--- config.mk ---
export PLATFORM = asap7
export DESIGN_NAME = pc_sequencer
export DESIGN_NICKNAME = d
export VERILOG_FILES = /design/src/rtl/seq_pkg.sv /design/src/rtl/seq_edge_det.sv /design/src/rtl/pc_sequencer.sv
export SDC_FILE = /design/constraint.sdc
export NUM_CORES = 1
export LEC_CHECK = 0
export BUFFER_PORTS_ARGS = -buffer_cell BUFx2_ASAP7_75t_R
export CAP_MARGIN = 20
export CORE_ASPECT_RATIO = 1.75
export CORE_MARGIN = 1
export CORE_UTILIZATION = 50
export CORNER = TC
export DETAILED_ROUTE_END_ITERATION = 16
export GPL_ROUTABILITY_DRIVEN = 0
export GPL_TIMING_DRIVEN = 0
export HOLD_SLACK_MARGIN = 15.0
export PLACE_DENSITY = 0.88
export SLEW_MARGIN = 15
export SYNTH_ARGS = -nofsm -noshare
export SYNTH_HDL_FRONTEND = slang
export SYNTH_SLANG_ARGS = --single-unit
--- constraint.sdc ---
# times in ps, capacitances in fF
create_clock -name SYS_clk -period 500 [get_ports SYS_clk]
set_clock_uncertainty 15 [all_clocks]
set_input_delay 150 -clock SYS_clk [delete_from_list [all_inputs] [get_ports SYS_clk]]
set_output_delay 150 -clock SYS_clk [all_outputs]
set_load 1 [all_outputs]
--- src/rtl/seq_pkg.sv ---
// Shared definitions for the PC sequencer: state encoding, PC width and
// the default reset PC.
package seq_pkg;

  localparam int unsigned PC_W = 8;
  localparam logic [PC_W-1:0] RESET_PC_DEF = 8'h00;

  typedef enum logic [1:0] {
    ST_HALT = 2'd0,
    ST_RUN  = 2'd1,
    ST_STEP = 2'd2,
    ST_EXC  = 2'd3
  } seq_state_e;

endpackage

--- src/rtl/seq_edge_det.sv ---
// 1-bit rising-edge detector.
// Ports: clk, rst_n (synchronous, active-low), sig_i (level input),
//        rise_c (combinational pulse, high while sig_i=1 and history=0).
// History resets to 1 so a level held high through reset is not an edge.
module seq_edge_det (
  input  logic clk,
  input  logic rst_n,
  input  logic sig_i,
  output logic rise_c
);

  logic hist_q;
  logic hist_d;

  always_comb begin
    hist_d = sig_i;
  end

  always_ff @(posedge clk) begin
    if (!rst_n) begin
      hist_q <= 1'b1;
    end else begin
      hist_q <= hist_d;
    end
  end

  assign rise_c = sig_i & ~hist_q;

endmodule

--- src/rtl/pc_sequencer.sv ---
// Program-counter sequencer: HALT / RUN / STEP / EXC control of an 8-bit PC
// with load, single-step, exception capture and resume.
// Ports:
//   SYS_clk, SYS_rst (synchronous, active-low)
//   SEQ_run (level), SEQ_step / SEQ_load / SEQ_eret (rising-edge requests)
//   SEQ_pc_val (load value), SEQ_pc_next (datapath next PC)
//   SEQ_eh_flag (same-cycle exception flag)
//   SEQ_pc, SEQ_epc, SEQ_state, SEQ_exc (registered), SEQ_commit (comb.)
// Optional feature macro SEQ_BREAKPOINT_EN adds SEQ_bp_addr, SEQ_bp_on and
// the registered pulse SEQ_bp_hit.
module pc_sequencer
  import seq_pkg::*;
#(
  parameter logic [PC_W-1:0] RESET_PC = RESET_PC_DEF
) (
  input  logic            SYS_clk,
  input  logic            SYS_rst,
  input  logic            SEQ_run,
  input  logic            SEQ_step,
  input  logic            SEQ_load,
  input  logic [PC_W-1:0] SEQ_pc_val,
  input  logic [PC_W-1:0] SEQ_pc_next,
  input  logic            SEQ_eh_flag,
  input  logic            SEQ_eret,
`ifdef SEQ_BREAKPOINT_EN
  input  logic [PC_W-1:0] SEQ_bp_addr,
  input  logic            SEQ_bp_on,
  output logic            SEQ_bp_hit,
`endif
  output logic [PC_W-1:0] SEQ_pc,
  output logic            SEQ_commit,
  output logic [PC_W-1:0] SEQ_epc,
  output logic [1:0]      SEQ_state,
  output logic            SEQ_exc
);

  seq_state_e      state_q, state_d;
  logic [PC_W-1:0] pc_q, pc_d;
  logic [PC_W-1:0] epc_q, epc_d;
  logic            exc_q, exc_d;
  logic            step_rise_c, load_rise_c, eret_rise_c;
  logic            commit_c;
  logic            bp_trig_c;

`ifdef SEQ_BREAKPOINT_EN
  logic bp_armed_q, bp_armed_d;
  logic bp_hit_q, bp_hit_d;
`endif

  seq_edge_det u_step_det (
    .clk(SYS_clk), .rst_n(SYS_rst), .sig_i(SEQ_step), .rise_c(step_rise_c)
  );
  seq_edge_det u_load_det (
    .clk(SYS_clk), .rst_n(SYS_rst), .sig_i(SEQ_load), .rise_c(load_rise_c)
  );
  seq_edge_det u_eret_det (
    .clk(SYS_clk), .rst_n(SYS_rst), .sig_i(SEQ_eret), .rise_c(eret_rise_c)
  );

  // Breakpoint trigger; only armed after the first commit following RUN entry.
  always_comb begin
    bp_trig_c = 1'b0;
`ifdef SEQ_BREAKPOINT_EN
    bp_trig_c = (state_q == ST_RUN) && SEQ_bp_on && (pc_q == SEQ_bp_addr) &&
                bp_armed_q;
`endif
  end

  // Commit qualifier is zero-latency; reset and breakpoints suppress it.
  always_comb begin
    commit_c = SYS_rst && ((state_q == ST_RUN) || (state_q == ST_STEP)) &&
               !SEQ_eh_flag && !bp_trig_c;
  end

  // Next-state and PC/EPC update.
  always_comb begin
    state_d = state_q;
    pc_d    = pc_q;
    epc_d   = epc_q;
    unique case (state_q)
      ST_HALT: begin
        if (load_rise_c) begin
          pc_d = SEQ_pc_val;
        end else if (SEQ_run) begin
          state_d = ST_RUN;
        end else if (step_rise_c) begin
          state_d = ST_STEP;
        end
      end
      ST_RUN: begin
        if (bp_trig_c) begin
          state_d = ST_HALT;
        end else if (SEQ_eh_flag) begin
          epc_d   = pc_q;
          state_d = ST_EXC;
        end else begin
          pc_d = SEQ_pc_next;
          if (!SEQ_run) begin
            state_d = ST_HALT;
          end
        end
      end
      ST_STEP: begin
        if (SEQ_eh_flag) begin
          epc_d   = pc_q;
          state_d = ST_EXC;
        end else begin
          pc_d    = SEQ_pc_next;
          state_d = ST_HALT;
        end
      end
      ST_EXC: begin
        if (load_rise_c) begin
          pc_d    = SEQ_pc_val;
          state_d = ST_HALT;
        end else if (eret_rise_c) begin
          pc_d    = epc_q + PC_W'(1);
          state_d = ST_HALT;
        end
      end
      default: begin
        state_d = ST_HALT;
      end
    endcase
    exc_d = (state_d == ST_EXC);
  end

`ifdef SEQ_BREAKPOINT_EN
  // Arm after a commit; disarm on every entry into RUN so a restart executes
  // the instruction sitting at the breakpoint.
  always_comb begin
    bp_armed_d = bp_armed_q;
    bp_hit_d   = bp_trig_c;
    if (commit_c) begin
      bp_armed_d = 1'b1;
    end
    if ((state_q != ST_RUN) && (state_d == ST_RUN)) begin
      bp_armed_d = 1'b0;
    end
  end

  always_ff @(posedge SYS_clk) begin
    if (!SYS_rst) begin
      bp_armed_q <= 1'b0;
      bp_hit_q   <= 1'b0;
    end else begin
      bp_armed_q <= bp_armed_d;
      bp_hit_q   <= bp_hit_d;
    end
  end

  assign SEQ_bp_hit = bp_hit_q;
`endif

  always_ff @(posedge SYS_clk) begin
    if (!SYS_rst) begin
      state_q <= ST_HALT;
      pc_q    <= RESET_PC;
      epc_q   <= '0;
      exc_q   <= 1'b0;
    end else begin
      state_q <= state_d;
      pc_q    <= pc_d;
      epc_q   <= epc_d;
      exc_q   <= exc_d;
    end
  end

  assign SEQ_pc     = pc_q;
  assign SEQ_epc    = epc_q;
  assign SEQ_state  = state_q;
  assign SEQ_exc    = exc_q;
  assign SEQ_commit = commit_c;

endmodule

==> results by group, run 1 <==
Outcome
  • Status: finished clean

GRT
  • Global-route wire length before repair: 734 µm
  • Total track usage: 7.811%
  • Grt ovf: 0
  • Vias in the first global route: 1631
  • Largest net degree at the start of global routing: 13

Worst setup path
  • Crit path launch type: input pin
  • Setup crit end kind: output port
  • Critical path peak fanout: 10
  • Worst Path Arrival: 259 ps
  • Kind of critical path: in2out
  • Req. time, crit path: 335 ps

Routing
  • M2 WL: 149 µm
  • Final WL: 463 µm
  • 1st-iter DRT viols: 70
  • Remaining DRCs: 0
  • ANT nets after route: 0
  • Router iterations before antenna repair: 2
  • Wirelength per Cell: 1.684 µm
  • Length of routed M3 wiring: 253 µm
  • Vias: 1761
  • Via density: 6.404
  • DR WL M4: 37 µm

CTS
  • Postcts setup bufs: 0
  • Cts bufs inserted: 3
  • Clock Tree Buf Depth: 2
  • CTS root buf: BUFx2
  • Num Clock Sinks: 22
  • Hold Buf Count CTS: 0
  • CTS tree: done
  • Cts repair resizes: 0
  • H-tree Lvls: 1
  • Worst-Skew Late Latency: 50 ps
  • Clk slew on worst S/H paths: 39 ps

Power and ir drop
  • Power per Cell Area: 5754 nW/µm²
  • Sequential power share: 44.4%
  • Max VDD drop: 1872 µV
  • Cell-internal power: 100.7 µW
  • Switching portion of total power: 32.80%
  • Leakage: 21.37 nW
  • Sw power: 49.14 µW
  • Clk network pwr share: 17.7%
  • Combinational share of power: 37.9%

Floorplanning
  • Die span in y: 10.54 µm
  • Ports: 43
  • Rows: 31
  • Die Area: 72.49 µm²
  • Initial Utilization: 51.79%
  • Core area: 40.23 µm²
  • Die X: 6.879 µm

Place
  • HPWL after DPL: 383.5 µm
  • IO Port Bufs: 42

Finish
  • Footprint of the multi-input gates: 12.47 µm²
  • Antenna Diode Count: 0
  • Fill count: 248
  • FF+latch area: 6.415 µm²
  • Fin util: 64.73%
  • Final net count: 237
  • Share of layout cells above drive strength 1: 47.42%
  • Area Growth Syn to Fin: 24.98%

Yosys
  • Synthesis Warnings: 1
  • Syn nets: 190
  • Syn_area_per_cell: 0.1248 µm²
  • Syn Std Cell Area: 20.84 µm²
  • Seq cells post-synth: 22
  • Netlist cell types: 31
  • Cell count after synthesis: 167
  • Sequential share of the synthesized area: 30.79%

Timing
  • Fin crit period: 423.7 ps
  • Fin crit share: 84.74%
  • Final Hold Vio Count: 0
  • Least-Margin Pin Slew: 70.87 ps
  • Slew Limit Fails: 0
  • Slew headroom: 77.85%
  • Max Fclk: 2360 MHz
  • Number of setup violations in the final report: 0
  • RSZ-0062 raised after global routing: false
  • Post-Route Setup TNS: 0 ps

Flow run
  • MaxCap Viol Count: 0

Worst hold path
  • Hold/Removal Path Class: reg2reg
## kinds of logic after synthesis
| group | count (synthesis) | synth area share [%] |
|---|---|---|
| AOI/OAI and AO/OA | 63 | 38.28 |
| DFF | 22 | 30.79 |
| xor gates and xnor gates | 3 | 2.309 |
| buffers and inverters | 35 | 9.377 |
| and+or+nand+nor | 44 | 19.24 |
## worst max-delay path, cell delays in order
cell,delay [ps]
BUFx2,19
BUFx2,32
INVx1,14
AND3x1,24
BUFx2,19
## area by class of cell
class / instances / share of cell area [%]
buffer: 10 / 3.247
clock buffer: 4 / 1.288
inverter: 25 / 4.255
multi-input combinational: 110 / 47.87
sequential: 22 / 24.64
tap: 62 / 6.943
timing repair buffer: 42 / 11.76
## worst paths after layout
| kind | slack [ps] | endpoint | cells after the start | from |
|---|---|---|---|---|
| worst max register to register | 205 | SEQ_pc[2]$_SDFFE_PN0P_ | 5 | SEQ_state[0]$_SDFF_PN0_ |
| worst min register to register | 42 | SEQ_pc[5]$_SDFFE_PN0P_ | 1 | SEQ_pc[5]$_SDFFE_PN0P_ |
| worst max-delay path | 76 | SEQ_commit | 5 | SEQ_eh_flag |
| worst min-delay path | 42 | SEQ_pc[5]$_SDFFE_PN0P_ | 1 | SEQ_pc[5]$_SDFFE_PN0P_ |
## per-stage QoR
step                worst slack [ps]  hold slack (ps)  instance area [µm²]  cells  power (mW)
floorplan                      122.4            40.76                20.83    167      0.1099
global placement               77.90            42.71                25.70    271      0.1248
detailed placement             76.78            43.60                25.70    271      0.1255
CTS                            76.90            42.56                26.04    275      0.1494
global route                   72.74            43.34                26.04    275      0.1542
finish                         76.31            42.44                26.04    275      0.1498
## placed cells by master, fill, tap and decap left out, drive strengths merged
| cell | synthesis | final |
|---|---|---|
| OR4 | 2 | 2 |
| AND2 | 7 | 7 |
| AOI22 | 2 | 2 |
| AO31 | 1 | 1 |
| INV | 25 | 25 |
| NAND2 | 8 | 8 |
| OR2 | 8 | 8 |
| XNOR2 | 1 | 1 |
| AND4 | 2 | 2 |
| AO21 | 17 | 17 |
| AO221 | 2 | 2 |
| AND3 | 6 | 6 |
| OAI21 | 4 | 4 |
| OA211 | 17 | 17 |
| NAND3 | 1 | 1 |
| BUF | 10 | 56 |
| OR5 | 1 | 1 |
| OA21 | 4 | 4 |
| AOI21 | 1 | 1 |
| XOR2 | 2 | 2 |
| AO32 | 3 | 3 |
| OA31 | 3 | 3 |
| AO222 | 1 | 1 |
| AOI221 | 4 | 4 |
| DFFHQN | 22 | 22 |
| NOR2 | 2 | 2 |
| AOI211 | 4 | 4 |
| OR3 | 7 | 7 |
## Yosys cell counts
| library cell | number | area (µm²) |
|---|---|---|
| INVx1 | 24 | 1.050 |
| DFFHQNx1 | 22 | 6.415 |
| AO21x1 | 17 | 1.487 |
| OA211x2 | 17 | 1.983 |
| NAND2x1 | 8 | 0.6998 |
| OR2x2 | 8 | 0.6998 |
| AND2x2 | 7 | 0.6124 |
| OR3x1 | 7 | 0.6124 |
| AND3x1 | 6 | 0.5249 |
| BUFx2 | 6 | 0.4374 |
| AOI211x1 | 4 | 0.6998 |
| AOI221x1 | 4 | 0.8165 |
| OA21x2 | 4 | 0.4082 |
| OAI21x1 | 4 | 0.4666 |
| AO32x1 | 3 | 0.3499 |
| BUFx3 | 3 | 0.2624 |
| OA31x2 | 3 | 0.6561 |
| AND4x1 | 2 | 0.2041 |
| AO221x1 | 2 | 0.2916 |
| AOI22x1 | 2 | 0.2916 |
| NOR2x1 | 2 | 0.1750 |
| OR4x1 | 2 | 0.2041 |
| XOR2x2 | 2 | 0.3208 |
| AO222x2 | 1 | 0.1750 |
| AO31x2 | 1 | 0.2333 |
| AOI21x1 | 1 | 0.1166 |
| BUFx6f | 1 | 0.1458 |
| INVx2 | 1 | 0.05832 |
| NAND3x1 | 1 | 0.1604 |
| OR5x1 | 1 | 0.1166 |
| XNOR2x2 | 1 | 0.1604 |
## per-layer routing
| layer | vias up | part of all wire (%) | GRT usage [%] |
|---|---|---|---|
| M7 | - | 0 | 0 |
| M6 | 0 | 0 | 0 |
| M5 | 0 | 5.0 | 2.847 |
| M4 | 28 | 8.0 | 2.464 |
| M3 | 121 | 55 | 18.03 |
| M2 | 919 | 32 | 14.13 |
| M1 | 693 | - | - |
## power by group through the flow
| stage | clock [mW] | combinational (mW) | sequential (mW) |
|---|---|---|---|
| 2_1_floorplan | 0 | 0.0418 | 0.0680 |
| 5_1_grt | 0.0279 | 0.0594 | 0.0668 |
| 3_5_place_dp | 0 | 0.0567 | 0.0688 |
| 4_1_cts | 0.0262 | 0.0568 | 0.0665 |
| 6_report | 0.0265 | 0.0568 | 0.0665 |
| 3_3_place_gp | 0 | 0.0561 | 0.0687 |
## state kept, by name (all words and copies together) (netlist names)
name               flops
u_eret_det.hist_q      1
SEQ_pc                 8
u_load_det.hist_q      1
SEQ_epc                8
SEQ_state              2
u_step_det.hist_q      1
SEQ_exc                1
No activity file was read; power rests on OpenSTA's default activity.
==> inputs of run 2 (changes only) <==
Settings changed: CORE_UTILIZATION 50 to 48.
Clock period 500 ps to 343 ps, I/O delays scaled along.
==> run 2 against run 1 <==
Net effect:
- design area fell by 0.39%
- clock power rose by 18%
- routed wire length did not move
- sequential cell count did not move
- first-iteration DRC count fell by 16%
- critical path depth fell by 1
- non-clock buffer count did not move
- global-route usage rose by 0.10 points
- count of clock-buffer cells in the layout fell by 1
- sequential power rose by 46%
- final cell count fell by 0.36%
- largest power group unchanged
==> results by group, run 2 (synthesized netlist as in run 1, its figures left out) <==
Worst setup path
  • Reg-to-reg critical path endpoint: SEQ_pc[2]$_SDFFE_PN0P_
  • R2r setup slk: 55 ps
  • CP Depth: 4
  • Worst r2r src: SEQ_state[0]$_SDFF_PN0_
  • Kind of critical path: reg2out
  • Critical path peak fanout: 6
  • Reg2reg path depth: 5
  • Worst Path Arrival: 212 ps
  • Worst path max stage delay: 59 ps
  • Worst Path Buf+Inv: 2
  • CP Cell Sequence: BUFx6f -> XOR2x2 -> AND3x1 -> BUFx2
  • Crit path launch type: flip-flop
  • Top delay family on crit path: flip-flops
  • Req. time, crit path: 225 ps
  • Setup crit end kind: output port
  • CP max stage cell: DFFHQNx1

Worst hold path
  • Hold depth: 1
  • Worst hold endpoint: SEQ_pc[5]$_SDFFE_PN0P_
  • Beginning of the worst hold path: SEQ_pc[5]$_SDFFE_PN0P_
  • Hold/Removal Path Class: reg2reg

Routing
  • 1st-iter DRT viols: 59
  • Remaining DRCs: 0
  • Vias: 1766
  • Wirelength per Cell: 1.690 µm
  • Final WL: 463 µm
  • Router iterations before antenna repair: 4
  • Via density: 6.445
  • ANT nets after route: 0

Floorplanning
  • Die span in y: 10.72 µm
  • Die Area: 74.79 µm²
  • Initial Utilization: 50.66%
  • Rows: 31
  • Ports: 43
  • Die X: 6.980 µm
  • Core area: 41.13 µm²

Finish
  • Fill count: 234
  • Fin util: 63.06%
  • Share of layout cells above drive strength 1: 47.17%
  • Most common cell after layout, fill and taps aside: BUFx2
  • Commonest non-fill, non-tap cells in the layout: BUFx2, INVx1, DFFHQNx1, AO21x1, OA211x2
  • Antenna Diode Count: 0
  • Area Growth Syn to Fin: 24.49%
  • Final net count: 237

Power and ir drop
  • Max VDD drop: 3538 µV
  • Leakage: 21.27 nW
  • Power per Cell Area: 8151 nW/µm²

Timing
  • Max Fclk: 3035 MHz
  • Slew headroom: 78.06%
  • Final Hold Vio Count: 0
  • Slew Limit Fails: 0
  • RSZ-0062 raised after global routing: false
  • Number of setup violations in the final report: 0
  • Post-Route Setup TNS: 0 ps
  • Least-Margin Pin Slew: 70.22 ps
  • Fin crit share: 96.05%
  • Fin crit period: 329.5 ps

GRT
  • Largest net degree at the start of global routing: 12
  • Vias in the first global route: 1747
  • Grt ovf: 0
  • Total track usage: 7.914%
  • Global-route wire length before repair: 752 µm

CTS
  • Num Clock Sinks: 22
  • Postcts setup bufs: 1
  • Hold Buf Count CTS: 0
  • Cts repair resizes: 0
  • Worst-Skew Late Latency: 48 ps
  • Clock Tree Buf Depth: 2
  • Cts bufs inserted: 3
  • CTS root buf: BUFx2
  • Clk slew on worst S/H paths: 36 ps
  • CTS tree: done
  • H-tree Lvls: 1

Outcome
  • Status: finished clean

Flow run
  • MaxCap Viol Count: 0

Place
  • HPWL after DPL: 379.7 µm
  • IO Port Bufs: 42
==> run 2: cell types whose count changed in the layout (fill, tap and decap cells not counted), sizes merged <==
| cell | delta |
|---|---|
| BUF | -1 |
==> run 2: final cells by class <==
cell class,count,area [µm²],area share [%]
well taps,62,1.808,6.970
multi-input cells,110,12.47,48.06
flip-flops and latches,22,6.415,24.73
inverters,25,1.108,4.272
clock buffers,3,0.2187,0.8432
plain buffers,9,0.7727,2.979
repair buffers,43,3.149,12.14
==> run 2: worst max-delay path by stage <==
stage / startpoint / end / slack (ps)
2_1_floorplan: SEQ_state[1]$_SDFF_PN0_ / SEQ_commit / 58
3_3_place_gp: SEQ_eh_flag / SEQ_commit / 15
3_5_place_dp: SEQ_eh_flag / SEQ_commit / 14
4_1_cts: SEQ_state[1]$_SDFF_PN0_ / SEQ_commit / 13
5_1_grt: SEQ_state[1]$_SDFF_PN0_ / SEQ_commit / 7
6_report: SEQ_state[1]$_SDFF_PN0_ / SEQ_commit / 14
==> run 2: metal layers <==
metal	part of all wire (%)	track usage, %	up-vias	routed length [µm]
M1	-	-	692	-
M2	31	13.72	936	144
M3	54	18.23	111	252
M4	7.8	1.936	27	36
M5	6.3	4.117	0	29
M6	0	0	0	0
M7	0	0	-	0
==> run 2: report_power, final <==
group	internal [mW]	leakage (nW)	switching (mW)
Clock	0.00918	0.205	0.0221
Combinational	0.0433	16.1	0.0400
Sequential	0.0894	4.94	0.00741
==> run 2: metrics by stage <==
step / power [mW] / hold WS (ps) / instance area, µm² / std cells / setup WS [ps]
after floorplan: 0.1602 / 40.76 / 20.83 / 167 / 58.15
after global placement: 0.1820 / 42.70 / 25.70 / 271 / 15.00
after detailed placement: 0.1829 / 44.37 / 25.70 / 271 / 14.16
after CTS: 0.2118 / 43.50 / 25.94 / 274 / 12.83
after global routing: 0.2183 / 45.70 / 25.94 / 274 / 6.834
final: 0.2114 / 43.29 / 25.94 / 274 / 13.53
==> inputs of run 3 (changes only) <==
Settings changed: CORE_UTILIZATION 48 to 35, PLACE_DENSITY 0.88 to 0.71, RECOVER_POWER set to 25.
==> run 3 against run 2 <==
Net effect:
- count of clock-buffer cells in the layout stayed put
- setup slack got worse by 0.25 ps
- combinational power is 0.5% lower
- design area grew 1.3%
- routed wire length grew 5.2%
- power rose by 0.26%
- non-clock buffer count unchanged
- clock power grew 3%
- sequential share of layout area decreased by 0.32 points
- worst hold slack lost 1.0 ps
- register-to-register slack worse by 9 ps
- core utilization decreased by 18 points
- largest cell class unchanged
==> results by group, run 3 (synthesized netlist as in run 1, its figures left out) <==
Worst setup path
  • R2r setup slk: 46 ps
  • CP max stage cell: DFFHQNx1
  • Reg2reg path depth: 6
  • Critical path peak fanout: 6
  • Reg-to-reg critical path endpoint: SEQ_pc[2]$_SDFFE_PN0P_
  • Crit path launch type: flip-flop
  • Setup crit end kind: output port
  • CP Depth: 4
  • Kind of critical path: reg2out
  • Worst Path Arrival: 212 ps
  • Req. time, crit path: 225 ps
  • Worst Path Buf+Inv: 2
  • CP Cell Sequence: BUFx6f -> XOR2x2 -> AND3x1 -> BUFx2
  • Worst r2r src: SEQ_state[1]$_SDFF_PN0_
  • CP Launch Point: SEQ_state[1]$_SDFF_PN0_
  • Top delay family on crit path: flip-flops
  • Worst path max stage delay: 59 ps

Place
  • Placed insts: 283
  • HPWL after DPL: 402.4 µm
  • Placed Area: 26.05 µm²
  • IO Port Bufs: 42

Floorplanning
  • Rows: 37
  • Ports: 43
  • Die X: 7.832 µm
  • Die span in y: 12.21 µm
  • Core area: 57.72 µm²
  • Die Area: 95.60 µm²
  • Initial Utilization: 36.10%

Finish
  • Antenna Diode Count: 0
  • Share of layout cells above drive strength 1: 47.17%
  • Commonest non-fill, non-tap cells in the layout: BUFx2, INVx1, DFFHQNx1, AO21x1, OA211x2
  • Final net count: 237
  • Fin cells: 286
  • Fin util: 45.52%
  • Most common cell after layout, fill and taps aside: BUFx2
  • Final instance area: 26.27 µm²
  • Fill count: 331
  • Area Growth Syn to Fin: 26.10%

Timing
  • Final Hold Vio Count: 0
  • Fin crit period: 329.7 ps
  • Max Fclk: 3033 MHz
  • Slew headroom: 79.23%
  • Fin crit share: 96.13%
  • Least-Margin Pin Slew: 66.45 ps
  • RSZ-0062 raised after global routing: false
  • Number of setup violations in the final report: 0
  • Slew Limit Fails: 0
  • Post-Route Setup TNS: 0 ps

Routing
  • Router iterations before antenna repair: 2
  • Top routing layer in use: M5
  • M2 WL: 168 µm
  • 1st-iter DRT viols: 39
  • Vias: 1697
  • Length of routed M3 wiring: 260 µm
  • Remaining DRCs: 0
  • Wirelength per Cell: 1.703 µm
  • ANT nets after route: 0
  • DR WL M4: 33 µm
  • Via density: 5.934
  • Final WL: 487 µm

Power and ir drop
  • Max VDD drop: 3724 µV
  • Leakage: 21.23 nW
  • Power per Cell Area: 8068 nW/µm²

CTS
  • H-tree Lvls: 1
  • CTS root buf: BUFx2
  • Worst-Skew Late Latency: 48 ps
  • CTS tree: done
  • Clk slew on worst S/H paths: 38 ps
  • Cts bufs inserted: 3
  • Clock Tree Buf Depth: 2
  • Hold Buf Count CTS: 0
  • Num Clock Sinks: 22

Worst hold path
  • Worst hold endpoint: SEQ_pc[5]$_SDFFE_PN0P_
  • Beginning of the worst hold path: SEQ_pc[5]$_SDFFE_PN0P_
  • Hold/Removal Path Class: reg2reg
  • Hold depth: 1

GRT
  • Vias in the first global route: 1654
  • Total track usage: 6.341%
  • Largest net degree at the start of global routing: 12
  • Grt ovf: 0
  • Global-route wire length before repair: 766 µm

Outcome
  • Status: finished clean

Flow run
  • MaxCap Viol Count: 0
==> run 3: area by class of cell <==
class / instances / area, µm² / area share [%]
clock buffers: 3 / 0.2187 / 0.8324
multi-input cells: 110 / 12.47 / 47.45
plain buffers: 9 / 0.7727 / 2.941
repair buffers: 43 / 3.135 / 11.93
inverters: 25 / 1.108 / 4.218
well taps: 74 / 2.158 / 8.213
flip-flops and latches: 22 / 6.415 / 24.42
==> run 3: timing repair <==
item | CTS | global route
setup buffers | 1 | 0
endpoints found under the hold margin | 0 | 0
endpoints found under the setup margin | 1 | 0
resized for setup | 0 | 0
==> run 3: worst register-to-register path: cells and delay by family, from the launching register on <==
kind	cells	stage delay [ps]
AO/OA/AOI/OAI	2	72
buffers and inverters	2	60
flip-flops	1	59
AND/OR/NAND/NOR	1	43
XOR/XNOR	1	37
==> run 3: metrics by stage <==
stage / power [mW] / worst slack, ps / hold slack (ps)
2_1_floorplan: 0.1602 / 58.15 / 40.76
3_3_place_gp: 0.1826 / 14.02 / 42.85
3_5_place_dp: 0.1831 / 13.33 / 43.69
4_1_cts: 0.2128 / 11.82 / 42.83
5_1_grt: 0.2188 / 5.799 / 44.17
6_report: 0.2120 / 13.28 / 42.30
==> run 3: worst max-delay path by stage <==
stage / end
detailed placement: SEQ_commit
global placement: SEQ_commit
CTS: SEQ_commit
floorplan: SEQ_commit
finish: SEQ_commit
global route: SEQ_commit
==> run 3: layer usage <==
layer,global-route usage [%],up-vias
M1,-,692
M4,1.608,24
M2,11.72,893
M5,2.595,0
M3,14.50,88
M7,0,-
M6,0,0
==> run 3: power by group <==
| part | switching, mW | leakage, nW | internal [mW] |
|---|---|---|---|
| clock | 0.0231 | 0.205 | 0.00919 |
| sequential | 0.00738 | 4.94 | 0.0894 |
| combinational | 0.0398 | 16.1 | 0.0430 |
